## config.mk

```make
export PLATFORM = ihp-sg13g2
export DESIGN_NAME = icache_fetch
export DESIGN_NICKNAME = d
export VERILOG_FILES = /design/src/rtl/icache_fetch.sv
export SDC_FILE = /design/constraint.sdc
export NUM_CORES = 2
export LEC_CHECK = 0
export ABC_AREA = 1
export BUFFER_PORTS_ARGS = -buffer_cell sg13g2_buf_2
export CAP_MARGIN = 25
export CORE_MARGIN = 18
export CORE_UTILIZATION = 35
export DETAILED_ROUTE_END_ITERATION = 6
export PLACE_DENSITY = 0.55
export SKIP_CTS_REPAIR_TIMING = 1
export SYNTH_ARGS = -nofsm -noshare
export SYNTH_HDL_FRONTEND = slang
export SYNTH_SLANG_ARGS = --single-unit
```

## constraint.sdc

```tcl
create_clock -name clk -period 4.65 [get_ports clk]
set_input_delay 1.395 -clock clk [delete_from_list [all_inputs] [get_ports clk]]
set_output_delay 1.395 -clock clk [all_outputs]
set_load 0.01 [all_outputs]
```

## src/rtl/icache_fetch.sv

```systemverilog
`default_nettype none
// ============================================================================
// Module      : icache_fetch
// Description : Direct-mapped instruction cache placed in front of the CPU
//               fetch stage. Returns the instruction combinationally on a
//               hit and stalls the CPU (pc_en low) while a missing line is
//               burst-filled from a variable-latency instruction memory.
// Revision    : 1.0 - initial release
// ============================================================================
module icache_fetch #(
  parameter int LINES = 16,
  parameter int WORDS = 4
) (
  input  logic        clk,
  input  logic        reset,
  input  logic [31:0] pc,
  input  logic        flush,
  output logic [31:0] inst,
  output logic        pc_en,
  output logic        mem_req,
  output logic [31:0] mem_addr,
  input  logic        mem_gnt,
  input  logic        mem_rvalid,
  input  logic [31:0] mem_rdata,
  output logic [31:0] hit_cnt,
  output logic [31:0] miss_cnt
);

  localparam int OFFW = $clog2(WORDS);
  localparam int IDXW = $clog2(LINES);
  localparam int LOW  = OFFW + 2;          // first index bit of a byte address
  localparam int TAGW = 32 - LOW - IDXW;

  localparam logic [1:0] IDLE = 2'd0;
  localparam logic [1:0] REQ  = 2'd1;
  localparam logic [1:0] FILL = 2'd2;

  logic [1:0]       state_q,    state_d;
  logic [LINES-1:0] valid_q,    valid_d;
  logic             mem_req_q,  mem_req_d;
  logic [31:0]      mem_addr_q, mem_addr_d;
  logic [OFFW-1:0]  cnt_q,      cnt_d;
  logic             flushed_q,  flushed_d;
  logic [31:0]      hit_cnt_q,  hit_cnt_d;
  logic [31:0]      miss_cnt_q, miss_cnt_d;

  logic [TAGW-1:0]  tag_q  [LINES];
  logic [31:0]      data_q [LINES*WORDS];

  logic [OFFW-1:0]  w_lk_off;
  logic [IDXW-1:0]  w_lk_idx;
  logic [TAGW-1:0]  w_lk_tag;
  logic [IDXW-1:0]  w_fill_idx;
  logic [TAGW-1:0]  w_fill_tag;
  logic             w_hit;
  logic             w_beat;
  logic             w_last;
  logic             w_unused_pc;

  // Lookup fields come from the live pc; the fill line is identified by the
  // latched request address, so pc redirects mid-fill cannot disturb it.
  assign w_lk_off    = pc[LOW-1:2];
  assign w_lk_idx    = pc[LOW +: IDXW];
  assign w_lk_tag    = pc[31 -: TAGW];
  assign w_fill_idx  = mem_addr_q[LOW +: IDXW];
  assign w_fill_tag  = mem_addr_q[31 -: TAGW];
  assign w_unused_pc = ^pc[1:0];

  assign w_hit  = !reset && (state_q == IDLE) && valid_q[w_lk_idx] &&
                  (tag_q[w_lk_idx] == w_lk_tag);
  assign w_beat = (state_q == FILL) && mem_rvalid;
  assign w_last = w_beat && (cnt_q == OFFW'(WORDS - 1));

  assign inst     = w_hit ? data_q[{w_lk_idx, w_lk_off}] : 32'h0000_0000;
  assign pc_en    = w_hit;
  assign mem_req  = mem_req_q;
  assign mem_addr = mem_addr_q;
  assign hit_cnt  = hit_cnt_q;
  assign miss_cnt = miss_cnt_q;

  // Next-state logic: lookup / request / fill sequencing, valid bits, counters.
  always_comb begin
    state_d    = state_q;
    mem_req_d  = mem_req_q;
    mem_addr_d = mem_addr_q;
    cnt_d      = cnt_q;
    flushed_d  = flushed_q | flush;
    valid_d    = flush ? '0 : valid_q;
    hit_cnt_d  = hit_cnt_q;
    miss_cnt_d = miss_cnt_q;
    case (state_q)
      IDLE: begin
        if (w_hit) begin
          if (hit_cnt_q != 32'hFFFF_FFFF) hit_cnt_d = hit_cnt_q + 32'd1;
        end else begin
          state_d    = REQ;
          mem_req_d  = 1'b1;
          mem_addr_d = {pc[31:LOW], {LOW{1'b0}}};
          flushed_d  = 1'b0;
          if (miss_cnt_q != 32'hFFFF_FFFF) miss_cnt_d = miss_cnt_q + 32'd1;
        end
      end
      REQ: begin
        if (mem_gnt) begin
          state_d   = FILL;
          mem_req_d = 1'b0;
          cnt_d     = '0;
        end
      end
      FILL: begin
        if (w_beat) cnt_d = cnt_q + 1'b1;
        if (w_last) begin
          state_d = IDLE;
          // A flush seen at any point of this fill (including now) wins.
          if (!flushed_q && !flush) valid_d[w_fill_idx] = 1'b1;
        end
      end
      default: state_d = IDLE;
    endcase
  end

  // Control registers: synchronous reset aborts any fill in progress.
  always_ff @(posedge clk) begin
    if (reset) begin
      state_q    <= IDLE;
      valid_q    <= '0;
      mem_req_q  <= 1'b0;
      mem_addr_q <= '0;
      cnt_q      <= '0;
      flushed_q  <= 1'b0;
      hit_cnt_q  <= '0;
      miss_cnt_q <= '0;
    end else begin
      state_q    <= state_d;
      valid_q    <= valid_d;
      mem_req_q  <= mem_req_d;
      mem_addr_q <= mem_addr_d;
      cnt_q      <= cnt_d;
      flushed_q  <= flushed_d;
      hit_cnt_q  <= hit_cnt_d;
      miss_cnt_q <= miss_cnt_d;
    end
  end

  // Tag/data arrays: not reset, written only by fill beats outside reset.
  always_ff @(posedge clk) begin
    if (!reset && w_beat) data_q[{w_fill_idx, cnt_q}] <= mem_rdata;
    if (!reset && w_last) tag_q[w_fill_idx] <= w_fill_tag;
  end

endmodule
`default_nettype wire

```

-- After elaboration in Yosys (flattened, before gate mapping)
Memories as Yosys holds them, arrays and structs flattened.
Cells that the tools add are included.
- bits in writable memories: 2432
- memories: 2
- flip-flop bits (word level): 114
- output and inout bits: 130
- logic and storage cells: 75
- input bits: 69
- $add $sub $neg: 3
- mux-type cells: 25
- equal/unequal tests: 10
- bitwise operators: 3
- reduce and logical (&&, ||, !) cells: 21
- order comparisons: 3
- memory list (memory ; depth ; width ; rd ports ; clocked after Yosys merged registers in ; write ports ; line ; text):
    data_q ; 64 ; 32 ; 1 ; 0 ; 1 ; 48 ; logic [31:0] data_q [LINES*WORDS];
    tag_q ; 16 ; 24 ; 1 ; 0 ; 1 ; 47 ; logic [TAGW-1:0] tag_q [LINES];
- operator list (operator ; count):
    32-bit by 1-bit adder with 32-bit output (second input constant) ; 2
    16-bit two-way mux ; 4
    32-bit inequality test (second input constant) ; 2
    32-bit two-way mux ; 1
    24-bit equality test ; 1
    16-bit OR ; 1
    3-bit AND reduction ; 5
    4-bit by 5-bit less-than comparator with 1-bit output (second input constant) ; 2
    1-bit two-way mux ; 10
    2-bit two-way mux ; 5
    1-bit logical AND ; 9
    2-bit inequality test (second input constant) ; 4
    2-bit case mux with 3 select lines ; 1
    1-bit binary-select mux with 4-bit select ; 1
    1-bit demux with 4-bit select ; 1
    2-bit equality test (second input constant) ; 2
    4-bit by 1-bit >= comparator with 1-bit output (second input constant) ; 1
    2-bit case mux with 2 select lines ; 1
    2-bit nonzero test ; 2
    1-bit logical NOT ; 3
    2-bit by 1-bit adder with 2-bit output (second input constant) ; 1
    2-bit by 1-bit equality test with 1-bit output (second input constant) ; 1
    2-bit logical NOT ; 1
    1-bit case mux with 2 select lines ; 1
    other kinds (3) ; 3

-- Depth between registers and ports, before layout
- depth in word-level cells: 8
- gate-level depth with buffers: 24
- mapped depth without buffers: 19

-- Least setup slack after synthesis
OpenSTA, ideal clock, no wires.
- path type: input -> output
- from: input pc[4]
- to: output inst[10]
- stages on the path: 18
- path buffers: 8
- path slack: 167 ps
- required time: 3255 ps
- data arrival time: 3088 ps
- cell sequence: buf_4 > inv_1 > buf_8 > buf_4 > buf_8 > buf_4 > a21oi_1 > a221oi_1 > o21ai_1 > o21ai_1 > xnor2_1 > nand4_1 > nor3_1 > nand2_1 > buf_4 > buf_2 > buf_2 > a21oi_1
- cells in the longest elaborated chain, start to end: 5
- elaborated cells between the ends (all ways): 8
- classes of those cells: 1 x eq/ne; 3 x mux; 2 x reduce/logical; 2 x memory
- ends and longest elaborated chain (element ; line ; text):
    start, declared ; 16 ; input logic [31:0] pc,
    branches (longest 4 deep; another with memory 16 x 24 bit) ; -- ;
    32-bit two-way mux (*) ; 74 ; assign inst = w_hit ? data_q[{w_lk_idx, w_lk_off}] : 32'h0000_0000;
    end, declared ; 18 ; output logic [31:0] inst,
Mark *: on every way between the ends. The select of a mux whose other input is x is not followed.

-- Final worst setup path
- from: input pc[6]
- to: output inst[8]
The elaborated chain is that of the path after synthesis.

==> impl_metrics.env <==
export IMPL_cts_htree_levels=6
export IMPL_p_sw_frac=0.1682
export IMPL_power_leakage_nw=23800
export IMPL_io_buffer_count=192
export IMPL_rsz0062_at_grt="yes"
export IMPL_crit_top_cell="buf_16"
export IMPL_fin_nets=18320
export IMPL_ys_flop_type="dfrbpq_1"
export IMPL_failed_checks="fanout limit, setup timing"
export IMPL_crit_arrival_ns=3.69
export IMPL_final_setup_worst_slack_ns=-0.4364
export IMPL_synth_avg_cell_area_um2=15.66
export IMPL_wirelength_metal2_um=286800
export IMPL_placed_area_um2=252400
export IMPL_grt_usage=0.1022
export IMPL_fin_area_um2=271500
export IMPL_pwr_share_clk=0.368
export IMPL_synth_top_cells_by_count="3243 x o21ai_1, 3161 x nand2_1, 2546 x dfrbpq_1, 1302 x buf_1, 1123 x a21oi_1"
export IMPL_grt_pass1_wl_um=822000
export IMPL_synth_cell_types=34
export IMPL_wl_per_cell_um=31.35
export IMPL_netlist_instances=14130
export IMPL_grt_pass1_vias=105500
export IMPL_clk_path_buf_depth=4
export IMPL_worst_path_max_delay_cell="nand4_1"
export IMPL_p_per_area_nw_per_um2=190.6
export IMPL_crit_family="buffers and inverters"
export IMPL_first_pass_iters=5
export IMPL_core_area_um2=631000
export IMPL_skew_ns=0.01485
export IMPL_worst_pin_slew_ns=1.118
export IMPL_irDropWorstVdd_uv=17310
export IMPL_place_gp_congestion=0.4772
export IMPL_wl_um=572200
export IMPL_path_cells="buf_16 -> buf_8 -> buf_16 -> buf_8 -> o21ai_1 -> o21ai_1 -> a21oi_1 -> o21ai_1 -> nand2_2 -> buf_1 -> nor2_2 -> nor4_2 -> nand4_1 -> nor3_2 -> nand2_2 -> buf_8 -> buf_16 -> buf_16 -> buf_16 -> buf_16 -> buf_4 -> a21oi_2 -> buf_2"
export IMPL_crit_fanout=8
export IMPL_dp_cells=17850
export IMPL_fmax_mhz=196.6
export IMPL_fin_tns_setup_ns=-9.755
export IMPL_clock_sinks=2546
export IMPL_die_y_um=831.2
export IMPL_grt_overflow=0
export IMPL_min_from="data_q[57][31]$_DFFE_PP_"
export IMPL_p_sw_mw=8.702
export IMPL_hold_ws_ns=0.2840
export IMPL_pwr_share_comb=0.049
export IMPL_outcome="finished, violations left"
export IMPL_power_frac_seq=0.583
export IMPL_antenna_found_initial=14
export IMPL_vias_per_cell=5.819
export IMPL_synth_top_area_share=0.5636
export IMPL_clock_latency_ns=0.51
export IMPL_seq_area_frac_synth=0.5636
export IMPL_wl_metal4_um=16730
export IMPL_relSlewSlack=0.5543
export IMPL_synthXorXnorAreaFrac=0.0007214
export IMPL_grt_start_max_net_pins=17
export IMPL_synth_most_common_cell="o21ai_1"
export IMPL_hold_viol_final=0
export IMPL_critPathBufInv=12
export IMPL_synth_compound_area_share=0.1951
export IMPL_yosysTopAreaCell="dfrbpq_1"
export IMPL_synthToLayoutAreaGrowth_pct=22.67
export IMPL_cpPeakStageDelay_ns=0.20
export IMPL_first_iter_violations=5601
export IMPL_synthesis_area_um2=221300
export IMPL_crit_required_ns=3.25
export IMPL_cts_tree="done"
export IMPL_rows=210
export IMPL_whs_path_depth=2
export IMPL_period_needed_ns=5.086
export IMPL_endpoint_kind="output pin"
export IMPL_finalSetupViolations=33
export IMPL_drv_fanout=5
export IMPL_floorplan_initialDensity=0.3508
export IMPL_finalCoreUtilization=0.4303
export IMPL_internal_power_mw=43.02
export IMPL_clkTransAtPathRegs_ns=0.02
export IMPL_numCtsBuffers=388
export IMPL_die_w_um=831.2
export IMPL_cp_start_kind="input pin"
export IMPL_ff2ff_setup_slack_ns=1.44
export IMPL_metal3WireLength_um=268400
export IMPL_vias=106200
export IMPL_r2r_start="hit_cnt[1]$_SDFFE_PP0P_"
export IMPL_finalNonFillerCells=18250
export IMPL_taps=0
export IMPL_yosys_warnings=1
export IMPL_r2r_end="hit_cnt[7]$_SDFFE_PP0P_"
export IMPL_hold_path_end="data_q[57][31]$_DFFE_PP_"
export IMPL_synth_seq_cells=2546
export IMPL_drc=0
export IMPL_synthSimpleGateAreaFrac=0.1699
export IMPL_synth_area_leaders="dfrbpq_1 56%, o21ai_1 13%, nand2_1 10%, a21oi_1 4.6%, buf_1 4.3%"
export IMPL_dp_hpwl_um=441200
export IMPL_synth_area_mux_share=0.002296
export IMPL_min_period_over_period=1.094
export IMPL_io_pin_count=199
export IMPL_slew_violations=0
export IMPL_hold_class="reg -> reg"
export IMPL_clock_root_buffer="buf_16"
export IMPL_dieArea_um2=690900
export IMPL_synth_comb_area_leader="compound AO/OA/AOI/OAI gates"
export IMPL_antenna_left=0
export IMPL_worstSetupPathType="in -> out"
export IMPL_drive_gt1_frac=0.07310
export IMPL_rr_worst_depth=17
export IMPL_maxCapViolations=0
[tightest hold or removal path, stage by stage, from the launching register on]
cell and delay, ns:
dfrbpq_1 0.17, nand2_1 0.04, o21ai_1 0.04
[how the worst max path moves through the flow]
stage	from	end	slack, ns	depth (start not counted)
2_1_floorplan	pc[4]	inst[10]	0.17	18
4_1_cts	pc[6]	inst[20]	-0.95	22
3_5_place_dp	pc[6]	inst[20]	-0.93	22
3_3_place_gp	pc[6]	inst[20]	-0.96	22
6_report	pc[6]	inst[8]	-0.44	23
5_1_grt	pc[6]	inst[5]	-0.64	22
[routing by layer]
| metal | global-route usage | share of wire |
|---|---|---|
| Metal2 | 0.2358 | 0.50 |
| Metal5 | 0 | 0.00047 |
| Metal3 | 0.1769 | 0.47 |
| Metal4 | 0.0009777 | 0.029 |
[layout by cell type, fill, tap and decap left out, drive strengths merged, types with 10 or more instances in the layout]
cell type,netlist,layout
tiehi,1,2546
a221oi,149,149
nand3,795,795
nand2,3178,3178
buf,1436,3004
mux2,28,28
and2,23,23
nor2,173,173
nor3,115,115
inv,707,709
xnor2,10,10
a21o,72,72
a21oi,1132,1132
nand3b,29,29
nand4,39,39
dfrbpq,2546,2546
nor2b,30,30
a22oi,34,34
nand2b,370,370
o21ai,3243,3243
[state kept, by name, indices dropped and copies added (netlist names)]
register,count
valid_q,16
state_q,2
data_q,2048
hit_cnt,32
miss_cnt,32
flushed_q,1
tag_q,384
cnt_q,2
mem_addr,28
mem_req,1
[kinds of logic after synthesis]
logic type,count (synthesis)
compound gates,4630
xor+xnor,11
buf+inv,2143
flops,2546
simple gates,4772
mux,28
other cells,2
[power groups by stage]
stage                     Combinational (mW)  Clock, mW  Sequential, mW
final                                   2.55       19.0            30.2
after global routing                    2.85       19.9            30.2
after global placement                  2.47          0            30.4
after detailed placement                2.48          0            30.4
after CTS                               2.49       19.1            30.2
after floorplan                         1.42          0            30.4
[metrics by stage]
stage	worst slack, ns	power, mW
2_1_floorplan	0.1671	31.79
6_report	-0.4364	51.75
4_1_cts	-0.9464	51.77
5_1_grt	-0.6391	52.96
3_3_place_gp	-0.9600	32.88
3_5_place_dp	-0.9343	32.88
[final cells by class]
cell class / instances / area [um2]
antenna: 1 / 5.443
fill: 38450 / 359500
sequential: 2546 / 124700
timing repair buffer: 2614 / 24940
clock inverter: 2 / 12.70
tie: 2550 / 18510
inverter: 707 / 3877
clock buffer: 390 / 17670
multi-input combinational: 9441 / 81750
(Power assumes the default switching activity.)
